$ cat config.mk
export PLATFORM = asap7
export DESIGN_NAME = ir_nec_encode
export DESIGN_NICKNAME = d
export VERILOG_FILES = /design/src/rtl/ir_nec_pkg.sv /design/src/rtl/ir_nec_encode_carrier.sv /design/src/rtl/ir_nec_encode.sv
export SDC_FILE = /design/constraint.sdc
export NUM_CORES = 1
export LEC_CHECK = 0
export BUFFER_PORTS_ARGS = -buffer_cell BUFx2_ASAP7_75t_R
export CAP_MARGIN = 30
export CORE_MARGIN = 1.5
export CORE_UTILIZATION = 55
export CORNER = TC
export DETAILED_ROUTE_END_ITERATION = 8
export PLACE_DENSITY = 0.87
export SETUP_SLACK_MARGIN = 2.0
export SLEW_MARGIN = 5
export SYNTH_ARGS = -nofsm -noshare
export SYNTH_HDL_FRONTEND = slang
export SYNTH_HIERARCHICAL = 1
export SYNTH_MINIMUM_KEEP_SIZE = 0
export SYNTH_SLANG_ARGS = --single-unit
$ cat constraint.sdc
# times in ps, capacitances in fF
create_clock -name CLOCK_50 -period 720 [get_ports CLOCK_50]
set_clock_uncertainty 10 [all_clocks]
set_input_delay 0 -clock CLOCK_50 [delete_from_list [all_inputs] [get_ports CLOCK_50]]
set_output_delay 0 -clock CLOCK_50 [all_outputs]
set_load 2 [all_outputs]
$ cat src/rtl/ir_nec_pkg.sv
// Shared types and timing constants for the NEC IR transmitter.
// All durations are in NEC time units (562.5 us at the default UNIT_CYC).
package ir_nec_pkg;

  typedef enum logic [2:0] {
    S_IDLE       = 3'd0,
    S_LEAD_MARK  = 3'd1,
    S_LEAD_SPACE = 3'd2,
    S_REP_SPACE  = 3'd3,
    S_BIT_MARK   = 3'd4,
    S_BIT_SPACE  = 3'd5,
    S_STOP_MARK  = 3'd6,
    S_GAP        = 3'd7
  } nec_state_t;

  localparam int LEAD_MARK_U  = 16;
  localparam int LEAD_SPACE_U = 8;
  localparam int REP_SPACE_U  = 4;
  localparam int BIT_MARK_U   = 1;
  localparam int ZERO_SPACE_U = 1;
  localparam int ONE_SPACE_U  = 3;
  localparam int STOP_U       = 1;

  localparam int UNIT_CYC_DEF    = 28125;
  localparam int CAR_DIV_DEF     = 1316;
  localparam int CAR_HIGH_DEF    = 658;
  localparam int FRAME_UNITS_DEF = 192;

  // Units a state lasts; GAP and IDLE are not unit-bounded and return 1.
  function automatic logic [4:0] state_units(input nec_state_t s, input logic bit_val);
    case (s)
      S_LEAD_MARK:  state_units = 5'(LEAD_MARK_U);
      S_LEAD_SPACE: state_units = 5'(LEAD_SPACE_U);
      S_REP_SPACE:  state_units = 5'(REP_SPACE_U);
      S_BIT_MARK:   state_units = 5'(BIT_MARK_U);
      S_BIT_SPACE:  state_units = bit_val ? 5'(ONE_SPACE_U) : 5'(ZERO_SPACE_U);
      S_STOP_MARK:  state_units = 5'(STOP_U);
      default:      state_units = 5'd1;
    endcase
  endfunction

  function automatic logic is_mark(input nec_state_t s);
    is_mark = (s == S_LEAD_MARK) || (s == S_BIT_MARK) || (s == S_STOP_MARK);
  endfunction

endpackage

$ cat src/rtl/ir_nec_encode_carrier.sv
// 38 kHz carrier generator; enable/restart describe the coming cycle so the
// carrier output is registered and aligned with the mark envelope.
module ir_carrier_gen #(
  parameter int CAR_DIV  = 1316,
  parameter int CAR_HIGH = 658
) (
  input  logic CLOCK_50,
  input  logic s_rst_n,
  input  logic enable,
  input  logic restart,
  output logic carrier
);

  logic [10:0] car_cnt;
  logic [10:0] car_cnt_nxt;

  // Restart forces phase 0 so every burst opens with a full high phase.
  always_comb begin
    car_cnt_nxt = '0;
    if (enable && !restart) begin
      car_cnt_nxt = (car_cnt == 11'(CAR_DIV - 1)) ? 11'd0 : car_cnt + 11'd1;
    end
  end

  always_ff @(posedge CLOCK_50 or negedge s_rst_n) begin
    if (!s_rst_n) begin
      car_cnt <= '0;
      carrier <= 1'b0;
    end else begin
      car_cnt <= car_cnt_nxt;
      carrier <= enable && (car_cnt_nxt < 11'(CAR_HIGH));
    end
  end

endmodule

$ cat src/rtl/ir_nec_encode.sv
// NEC infrared frame transmitter: modulated LED drive plus an active-low
// envelope usable as a demodulated receiver input for loopback.
module ir_nec_encode
  import ir_nec_pkg::*;
#(
  parameter int UNIT_CYC    = UNIT_CYC_DEF,
  parameter int CAR_DIV     = CAR_DIV_DEF,
  parameter int CAR_HIGH    = CAR_HIGH_DEF,
  parameter int FRAME_UNITS = FRAME_UNITS_DEF
) (
  input  logic        CLOCK_50,
  input  logic        s_rst_n,
  input  logic [31:0] tx_data,
  input  logic        tx_repeat,
  input  logic        tx_req,
  output logic        tx_rdy,
  output logic        tx_done,
  output logic        ir_tx,
  output logic        ir_env_n,
  output logic [2:0]  dbg_state
);

  localparam int UW = (UNIT_CYC > 1) ? $clog2(UNIT_CYC) : 1;
  localparam int FW = $clog2(FRAME_UNITS + 1);

  // Handshake: a request is taken in any cycle where tx_req && tx_rdy; the
  // frame word and repeat flag are captured on that edge, tx_rdy drops the
  // next cycle, and requests while tx_rdy=0 are dropped, never queued.
  nec_state_t    state, state_nxt;
  logic [UW-1:0] unit_cnt;
  logic [4:0]    u_cnt;
  logic [FW-1:0] frame_cnt;
  logic [4:0]    bit_idx;
  logic [31:0]   data_q;
  logic          rep_q;

  logic accept, unit_end, st_done, state_chg, mark_nxt, done_nxt;

  assign accept    = tx_rdy && tx_req;
  assign unit_end  = (unit_cnt == UW'(UNIT_CYC - 1));
  assign st_done   = unit_end && (u_cnt == state_units(state, data_q[bit_idx]) - 5'd1);
  assign state_chg = (state_nxt != state);
  assign mark_nxt  = is_mark(state_nxt);
  // Look one cycle ahead so the registered pulse lands on the last stop cycle.
  assign done_nxt  = (state == S_STOP_MARK) && (u_cnt == 5'(STOP_U - 1)) &&
                     (unit_cnt == UW'(UNIT_CYC - 2));
  assign dbg_state = state;

  always_comb begin
    state_nxt = state;
    case (state)
      S_IDLE:       if (accept)  state_nxt = S_LEAD_MARK;
      S_LEAD_MARK:  if (st_done) state_nxt = rep_q ? S_REP_SPACE : S_LEAD_SPACE;
      S_LEAD_SPACE: if (st_done) state_nxt = S_BIT_MARK;
      S_REP_SPACE:  if (st_done) state_nxt = S_STOP_MARK;
      S_BIT_MARK:   if (st_done) state_nxt = S_BIT_SPACE;
      S_BIT_SPACE:  if (st_done) state_nxt = (bit_idx == 5'd31) ? S_STOP_MARK : S_BIT_MARK;
      S_STOP_MARK:  if (st_done) state_nxt = S_GAP;
      S_GAP:        if (unit_end && (frame_cnt >= FW'(FRAME_UNITS - 1))) state_nxt = S_IDLE;
      default:      state_nxt = S_IDLE;
    endcase
  end

  always_ff @(posedge CLOCK_50 or negedge s_rst_n) begin
    if (!s_rst_n) begin
      state     <= S_IDLE;
      unit_cnt  <= '0;
      u_cnt     <= '0;
      frame_cnt <= '0;
      bit_idx   <= '0;
      data_q    <= '0;
      rep_q     <= 1'b0;
      tx_rdy    <= 1'b1;
      tx_done   <= 1'b0;
      ir_env_n  <= 1'b1;
    end else begin
      state <= state_nxt;

      if (state == S_IDLE || state_chg || unit_end) unit_cnt <= '0;
      else                                          unit_cnt <= unit_cnt + UW'(1);

      // GAP is timed by the frame counter, so the per-state unit count stops there.
      if (state == S_IDLE || state_chg)           u_cnt <= '0;
      else if (unit_end && state != S_GAP)        u_cnt <= u_cnt + 5'd1;

      if (accept)
        frame_cnt <= '0;
      else if (state != S_IDLE && unit_end && frame_cnt != FW'(FRAME_UNITS))
        frame_cnt <= frame_cnt + FW'(1);

      if (accept)                               bit_idx <= '0;
      else if (state == S_BIT_SPACE && st_done) bit_idx <= bit_idx + 5'd1;

      if (accept) begin
        data_q <= tx_data;
        rep_q  <= tx_repeat;
      end

      tx_rdy   <= (state_nxt == S_IDLE);
      tx_done  <= done_nxt;
      ir_env_n <= !mark_nxt;
    end
  end

  ir_carrier_gen #(
    .CAR_DIV  (CAR_DIV),
    .CAR_HIGH (CAR_HIGH)
  ) u_carrier (
    .CLOCK_50 (CLOCK_50),
    .s_rst_n  (s_rst_n),
    .enable   (mark_nxt),
    .restart  (mark_nxt && state_chg),
    .carrier  (ir_tx)
  );

endmodule

==> results of run 1 <==
cell type report:
class                           instances  share of cell area [%]
Timing Repair Buffer                  180                    14.6
Inverter                               51                    2.50
Tap cell                               82                    2.65
Tie cell                               84                    4.06
Sequential cell                        84                    35.2
Clock buffer                           11                    1.44
Clock inverter                          5                   0.452
Multi-Input combinational cell        348                    39.1
through the flow:
step | cell area, µm² | setup slack, ps | util, % | power [mW] | std cells
after floorplan | 74.8 | 110 | - | 0.0929 | 586
after global placement | 78.9 | 50.0 | 62.9 | 0.0988 | 695
after detailed placement | 78.9 | 34.6 | 62.9 | 0.0989 | 695
after CTS | 90.4 | 28.2 | 72.0 | 0.190 | 845
after global routing | 90.4 | 10.7 | 72.0 | 0.197 | 845
final | 90.4 | 24.8 | 72.0 | 0.191 | 845
placed cells by master, fill, tap and decap left out, types with 4 or more instances in the layout:
cell	netlist	layout
TIEHIx1	2	84
BUFx4	0	9
OR2x2	15	15
OA211x2	15	15
OR3x1	30	30
NOR2x1	36	36
NAND2x1	36	36
AND2x2	30	30
BUFx3	2	4
AOI21x1	4	4
INVx1	49	49
OAI21x1	9	9
XOR2x2	9	9
XNOR2x2	8	8
AND4x1	8	8
AND3x1	50	50
BUFx2	13	176
AO21x1	47	47
DFFASRHQNx1	84	84
OA21x2	15	15
kinds of logic after synthesis:
kind of cell | after synthesis
XOR/XNOR | 19
buffers and inverters | 70
AND/OR/NAND/NOR | 224
flip-flops | 84
other | 2
AO/OA/AOI/OAI | 105
how the worst min path moves through the flow:
stage / startpoint / to / slack, ps / depth (start not counted)
2_1_floorplan: s_rst_n / ir_env_n / -37 / 0
3_3_place_gp: tx_data[28] / data_q[28] / 15 / 2
3_5_place_dp: tx_data[28] / data_q[28] / 15 / 2
4_1_cts: tx_req / dbg_state[0] / 2 / 4
5_1_grt: s_rst_n / u_carrier/car_cnt[6] / 0.6 / 5
6_report: s_rst_n / u_carrier/car_cnt[6] / -3 / 5
worst max-delay path, cell delays in order, from the launching register on:
cell and delay [ps]:
DFFASRHQNx1 107, XOR2x2 49, AND2x2 20, XNOR2x2 38
OR3x2 43, OR4x1 36, OA211x2 42, NAND2x2 29
AO211x2 38, AOI22x1 15, AO32x1 59, AND2x4 34
INVx1 20, NAND2x1 30, OA33x2 45, OA211x2 36
OA211x2 32
routing by layer:
layer	share of wire, %	up-vias
M2	33	3149
M5	2.4	0
M6	0	0
M1	-	2135
M4	10	32
M7	0	-
M3	54	395
flip-flops by register name, summed over array words and instances (netlist names):
signal             flops
tx_done                1
bit_idx                5
tx_rdy                 1
rep_q                  1
u_carrier/car_cnt     11
unit_cnt              15
data_q                32
frame_cnt              8
ir_env_n               1
u_carrier/carrier      1
dbg_state              3
u_cnt                  5
power breakdown:
group          switching (mW)  leakage, nW  total [mW]  internal [mW]
Sequential                  0         13.4      0.0863         0.0863
Combinational         0.00966         63.3      0.0183        0.00858
Clock                  0.0504         2.08      0.0864         0.0361
Total                  0.0600         78.8       0.191          0.131
timing repair:
action	in CTS	in global routing
hold endpoints to repair	73	0
setup buffers	0	0
hold buffers	134	0
==> results.yml, run 1 <==
sta:
  finalSetupViolations: 0
  finalSetupTns_ps: 0
  hold_viol: 1
  maxSlewViolCount: 0
  worstMarginPinSlew_ps: 180
  period_minus_slack_ps: 695
  slew_headroom_pct: 43.8
  hold_ws_ps: -3.23
  fmax_ghz: 1.44
  layout_worst_path_cycle_share_pct: 96.6
  rsz0062_at_grt: "no"
route:
  wl_m2_um: 522
  post_drt_wl_per_cell_um: 1.85
  dr.pass1.iters: 6
  m3_length_um: 845
  drt.antenna.violating_nets: 0
  route.m4.wl_um: 160
  vias_per_cell: 6.76
  routed_wirelength_um: 1570
  vias: 5711
  drc: 0
  initialDrtViolationCount: 175
floorplan:
  ios: 43
  core_um2: 126
  dieArea_um2: 207
  die_width_um: 14.4
  initial_core_util_pct: 56.7
  row_count: 41
  die_h_um: 14.4
clock_tree:
  h-tree-depth: 3
  clock_latency_ps: 66
  cts-resized-gates: 0
  clk_path_buf_depth: 2
  root_buffer: "BUFx4"
  tritoncts: "built"
  cts_made_buffers: 9
  cts_sinks: 84
  clkTransAtPathRegs_ps: 27
logic_synthesis:
  yosys.cell_count.top_type: "DFFASRHQNx1"
  netlist_area_um2: 71.2
  synthTopCellsByCount: "84 x DFFASRHQNx1, 50 x AND3x1, 49 x INVx1"
  yosysSeqAreaShare_pct: 44.7
  synthCells: 504
  post_synth_num_cell_types: 42
  synth_xor_area_share_pct: 4.32
  synthAdderAreaFrac_pct: 0
  synthFlopType: "DFFASRHQNx1"
  ys_ff_latch: 84
  synth_largest_area_cell: "DFFASRHQNx1"
  synth_top_area_share_pct: 44.7
  synth_comb_area_leader: "simple AND/OR/NAND/NOR gates"
  avgSynthCellArea_um2: 0.141
  synth-simple-area-share_pct: 29.3
  netlist_top_cells_area: "DFFASRHQNx1 45%, AND3x1 6.1%, AO21x1 5.8%"
  yosysWarnings: 33
  synthArstFlopShare_pct: 100
  synth_compound_area_share_pct: 16.1
final_layout:
  drive_gt1_share_pct: 39.2
  multi_input_area_um2: 35.3
  syn_to_final_growth_pct: 26.9
  nFillCells: 573
  seqCellArea_um2: 31.8
  diodes: 0
  nets: 794
critical_path:
  start_kind: "flip-flop"
  crit_path_max_fanout: 13
  cp_data_arrival_time_ps: 745
  crit_path_end_kind: "flip-flop"
  r2r-end: "u_carrier/carrier"
  crit_type: "reg2reg"
  cp.required_ps: 770
  crit_start: "dbg_state[1]"
  r2r_start: "dbg_state[1]"
  crit_path_end: "u_carrier/carrier"
  reg2reg_setup_slack_ps: 25
  r2r_cells: 16
place:
  place.port_buffers: 42
  place_hpwl_um: 965
  routabilityCongestion: 0.568
global_route:
  grt_pass1_wl_um: 2570
  grt_util_m2_pct: 19.6
  track_usage_pct: 9.36
  top_usage_layer: "M3"
  grt_pass1_vias: 5428
  grt_util_m4_pct: 2.75
  grt_max_degree: 46
  use_m3_pct: 20.6
  grt-ovfl-total: 0
power:
  powerDensity_nw_per_um2: 2110
  peakVddDrop_mv: 1.22
  power.leakage_nw: 78.8
status:
  status: "finished with violations"
  violations: "hold timing"
min_path:
  hold_path.class: "in2async"
flow_run:
  drv_cap: 0
(Power assumes the default switching activity.)
==> run 2: changes to the inputs <==
- BUFFER_PORTS_ARGS: -buffer_cell BUFx2_ASAP7_75t_R -> -buffer_cell BUFx3_ASAP7_75t_R
- clock period: 720 -> 680 ps (I/O delays scaled with it)
==> run 2 against run 1 <==
Net effect:
- the flow now finishes without violations
- sequential cell count unchanged
- die area unchanged
- critical path depth up 1
- worst setup slack worse by 8.9 ps
- clock power down 12%
- count of clock-buffer cells in the layout up 1
- global-route usage down 0.16 points
- critical endpoint unchanged
- highest routed layer unchanged
==> results.yml, run 2 (same netlist as run 1, synthesis figures left out) <==
sta:
  worstMarginPinSlew_ps: 179
  rsz0062_at_grt: "no"
  maxSlewViolCount: 0
  finalSetupViolations: 0
  finalSetupTns_ps: 0
  slew_headroom_pct: 43.9
  hold_viol: 0
  fmax_ghz: 1.51
  layout_worst_path_cycle_share_pct: 97.7
  period_minus_slack_ps: 664
  worst_slack_ps: 15.9
floorplan:
  dieArea_um2: 207
  die_width_um: 14.4
  die_h_um: 14.4
  ios: 43
  row_count: 41
  core_um2: 126
  initial_core_util_pct: 56.7
power:
  peakVddDrop_mv: 1.04
  power.leakage_nw: 81.4
  powerDensity_nw_per_um2: 2060
route:
  vias_per_cell: 6.67
  initialDrtViolationCount: 183
  dr.pass1.iters: 4
  vias: 5662
  routed_wirelength_um: 1540
  drc: 0
  post_drt_wl_per_cell_um: 1.81
  drt.antenna.violating_nets: 0
clock_tree:
  cts_made_buffers: 9
  h-tree-depth: 3
  tritoncts: "built"
  clock_latency_ps: 64
  clk_path_buf_depth: 2
  clkTransAtPathRegs_ps: 23
  cts_sinks: 84
  root_buffer: "BUFx4"
  post_cts.repair.setup_buffers: 0
global_route:
  grt_max_degree: 54
  use_m3_pct: 20.4
  grt-ovfl-total: 0
  grt_util_m4_pct: 2.43
  grt_util_m2_pct: 19.9
  track_usage_pct: 9.20
  grt_pass1_wl_um: 2530
  grt_pass1_vias: 5386
  top_usage_layer: "M3"
final_layout:
  final_common_cell: "BUFx2"
  syn_to_final_growth_pct: 28.2
  final_cell_mix: "140 x BUFx2, 84 x DFFASRHQNx1, 84 x TIEHIx1, 50 x AND3x1"
  largest_reg_flops: 32
  utilization_pct: 72.7
  drive_gt1_share_pct: 39.6
  nets: 802
  largest-register: "data_q"
  reg_top3: "data_q: 32 flops, unit_cnt: 15 flops, u_carrier/car_cnt: 11 flops"
  diodes: 0
  nFillCells: 559
  final_area_um2: 91.3
critical_path:
  start_kind: "flip-flop"
  crit_path_end_kind: "flip-flop"
  r2r_cells: 17
  crit_type: "reg2reg"
  cp_data_arrival_time_ps: 711
  r2r_start: "dbg_state[1]"
  crit_start: "dbg_state[1]"
  crit_path_max_fanout: 10
  cp.required_ps: 727
place:
  place.port_buffers: 42
  routabilityCongestion: 0.549
  place_hpwl_um: 954
  place_ws_ps: 18.6
  place_area_um2: 79.9
min_path:
  hold_path.class: "in2async"
flow_run:
  drv_cap: 0
status:
  status: "finished, final reports clean"
-- run 2: changes by cell type in the layout (fill, tap and decap cells not counted), sizes merged --
cell,change
INV,-5
BUF,+9
-- run 2: repair_timing --
item | CTS | global route
hold buffers | 138 | 0
gates resized for setup | 0 | 1
endpoints found under the setup margin | 0 | 1
hold endpoints to repair | 65 | 0
-- run 2: cell type report --
type	instances	area, µm²	share of cell area (%)
clock buffer	12	1.24	1.36
sequential	84	31.8	34.9
inverter	51	2.26	2.48
multi-input combinational	348	35.4	38.7
tie	84	3.67	4.03
tap	82	2.39	2.62
timing repair buffer	188	14.5	15.9
-- run 2: critical path, cell delays in order (launching register included) --
cell and delay, ps:
DFFASRHQNx1 75, BUFx3 36, NAND2x1 18, AO221x1 34
AO211x2 28, OR3x2 44, OR4x1 36, OA211x2 42
NAND2x2 29, AO211x2 38, AOI22x1 16, AO32x2 57
AND2x4 29, INVx1 20, NAND2x1 30, OA33x2 43
OA211x2 36, OA211x2 32
-- run 2: final timing paths --
path / end / slack, ps
max: u_carrier/carrier / 16
min: u_carrier/car_cnt[9] / 4
max reg2reg: u_carrier/carrier / 16
min reg2reg: unit_cnt[5] / 64
max in group asynchronous: tx_rdy / 564
min in group CLOCK_50: data_q[2] / 12
-- run 2: metrics by stage --
step / total power [mW] / instances / hold slack (ps)
floorplan: 0.0984 / 586 / -36.7
global placement: 0.106 / 699 / 5.05
detailed placement: 0.106 / 699 / 5.04
CTS: 0.187 / 849 / 8.39
global route: 0.194 / 849 / 9.04
finish: 0.188 / 849 / 4.25
-- run 2: per-layer routing --
metal	routed length [µm]	vias to the layer above
M5	26	0
M6	0	0
M4	162	28
M7	0	-
M2	518	3105
M3	830	382
M1	-	2147
-- run 2: power by group --
group | switching (mW) | leakage [nW] | internal [mW] | total (mW)
clock | 0.0444 | 1.45 | 0.0317 | 0.0761
combinational | 0.0104 | 66.5 | 0.0103 | 0.0208
sequential | 0 | 13.4 | 0.0915 | 0.0916
==> run 3: changes to the inputs <==
- REMOVE_ABC_BUFFERS: default -> 1
- clock period: 680 -> 790 ps (I/O delays scaled with it)
==> run 3 against run 2 <==
Net effect:
- the run now ends with hold timing unresolved
- largest power group is now the clock network
- sequential power fell by 14%
- final area about the same
- global-route usage shrank 0.17 points
==> results.yml, run 3 (same netlist as run 1, synthesis figures left out) <==
route:
  drt.antenna.violating_nets: 0
  vias: 5643
  routed_wirelength_um: 1520
  initialDrtViolationCount: 170
  vias_per_cell: 6.65
  dr.pass1.iters: 4
  drc: 0
  post_drt_wl_per_cell_um: 1.79
critical_path:
  slowest_stage: "DFFASRHQNx1"
  start_kind: "flip-flop"
  cp_common_cell: "OA211x2"
  cp.required_ps: 840
  r2r_cells: 16
  crit_type: "reg2reg"
  reg2reg_setup_slack_ps: 96
  slowest_delay_ps: 102
  crit_path_end_kind: "flip-flop"
  r2r_start: "dbg_state[0]"
  cp_data_arrival_time_ps: 743
  r2r-end: "u_carrier/carrier"
  crit_path_max_fanout: 13
  crit_chain: "XOR2x2, AND2x2, XNOR2x2, OR3x2, OR4x1, OA211x2, NAND2x2, AO211x2, AOI22x1, AO32x1, AND2x4, INVx1, NAND2x1, OA33x2, OA211x2, OA211x2"
final_layout:
  reg_top3: "data_q: 32 flops, unit_cnt: 15 flops, u_carrier/car_cnt: 11 flops"
  drive_gt1_share_pct: 39.4
  final_common_cell: "BUFx2"
  utilization_pct: 72.8
  diodes: 0
  syn_to_final_growth_pct: 28.3
  nets: 797
  largest-register: "data_q"
  final_area_um2: 91.3
  largest_reg_flops: 32
  final_cell_mix: "140 x BUFx2, 84 x DFFASRHQNx1, 84 x TIEHIx1, 50 x AND3x1, 49 x INVx1"
clock_tree:
  cts_made_buffers: 9
  h-tree-depth: 3
  clock_latency_ps: 65
  cts_sinks: 84
  cts-resized-gates: 0
  tritoncts: "built"
  clk_path_buf_depth: 2
  clkTransAtPathRegs_ps: 25
  root_buffer: "BUFx4"
place:
  place_hpwl_um: 957
  routabilityCongestion: 0.562
  place.port_buffers: 42
  place_area_um2: 79.4
  place_ws_ps: 107
sta:
  worst_slack_ps: 96.2
  fmax_ghz: 1.44
  rsz0062_at_grt: "no"
  period_minus_slack_ps: 694
  worstMarginPinSlew_ps: 197
  finalSetupViolations: 0
  hold_viol: 3
  finalSetupTns_ps: 0
  hold_ws_ps: -2.36
  slew_headroom_pct: 38.3
  layout_worst_path_cycle_share_pct: 87.8
  maxSlewViolCount: 0
power:
  pwr-share-seq_pct: 44.1
  peakVddDrop_mv: 1.14
  power.leakage_nw: 80.9
  p_sw_share_pct: 29.0
  p_total_mw: 0.179
  p_sw_mw: 0.0518
  power_frac_clock_pct: 46.0
  internal_power_mw: 0.127
  comb_power_share_pct: 9.9
  powerDensity_nw_per_um2: 1950
floorplan:
  ios: 43
  die_h_um: 14.4
  die_width_um: 14.4
  row_count: 41
  initial_core_util_pct: 56.7
  core_um2: 126
  dieArea_um2: 207
global_route:
  grt_util_m4_pct: 1.85
  track_usage_pct: 9.03
  grt_pass1_wl_um: 2500
  use_m3_pct: 19.9
  grt_max_degree: 43
  grt_pass1_vias: 5413
  grt-ovfl-total: 0
  grt_util_m2_pct: 19.1
  top_usage_layer: "M3"
status:
  violations: "hold timing"
  status: "finished with violations"
min_path:
  hold_path.class: "in2async"
flow_run:
  drv_cap: 0
[run 3: changes by cell type in the layout (fill, tap and decap cells not counted)]
| cell | previous run | this run |
|---|---|---|
| AO32x1 | 0 | 1 |
| AO32x2 | 1 | 0 |
| BUFx10 | 0 | 2 |
| BUFx3 | 49 | 45 |
| INVx3 | 0 | 1 |
| INVx5 | 0 | 1 |
| BUFx6f | 1 | 0 |
[run 3: metal layers]
| metal | wire length, µm | vias up |
|---|---|---|
| M7 | 0 | - |
| M6 | 0 | 0 |
| M5 | 47 | 0 |
| M4 | 129 | 35 |
| M3 | 821 | 342 |
| M2 | 519 | 3126 |
| M1 | - | 2140 |
[run 3: area by class of cell]
cell class | count | area [µm²]
tap | 82 | 2.39
inverter | 51 | 2.26
tie | 84 | 3.67
clock buffer | 14 | 1.65
sequential | 84 | 31.8
multi-input combinational | 348 | 35.3
fill | 566 | 34.2
timing repair buffer | 183 | 14.0
clock inverter | 2 | 0.175
[run 3: through the flow]
stage,std cells,hold slack [ps]
2_1_floorplan,567,-36.7
3_3_place_gp,694,10.6
3_5_place_dp,694,10.6
4_1_cts,848,1.32
5_1_grt,848,0.310
6_report,848,-2.36
[run 3: worst max path at each step]
stage            startpoint  cells past startpoint           endpoint  slack [ps]
2_1_floorplan    bit_idx[0]                     16  u_carrier/carrier          86
3_3_place_gp   dbg_state[1]                     16  u_carrier/carrier         120
3_5_place_dp   dbg_state[0]                     16  u_carrier/carrier         107
4_1_cts        dbg_state[1]                     16  u_carrier/carrier         101
5_1_grt        dbg_state[1]                     16  u_carrier/carrier          79
6_report       dbg_state[0]                     16  u_carrier/carrier          96
[run 3: power groups by stage]
| stage | Clock (mW) | Combinational (mW) | Sequential [mW] |
|---|---|---|---|
| 2_1_floorplan | 0 | 0.00284 | 0.0814 |
| 3_3_place_gp | 0 | 0.00965 | 0.0814 |
| 3_5_place_dp | 0 | 0.00981 | 0.0814 |
| 4_1_cts | 0.0822 | 0.0170 | 0.0787 |
| 5_1_grt | 0.0864 | 0.0187 | 0.0787 |
| 6_report | 0.0821 | 0.0177 | 0.0787 |
[run 3: what timing repair did]
action,4_1_cts,5_1_grt
setup buffers,0,0
hold buffers,138,0
endpoints found under the hold margin,76,0
[run 3: worst max-delay path, delay by kind of cell (launching register included)]
| family | cells | cell delay (ps) |
|---|---|---|
| flip-flops | 1 | 102 |
| AO/OA/AOI/OAI | 7 | 268 |
| AND/OR/NAND/NOR | 6 | 191 |
| buffers and inverters | 1 | 21 |
| XOR/XNOR | 2 | 90 |
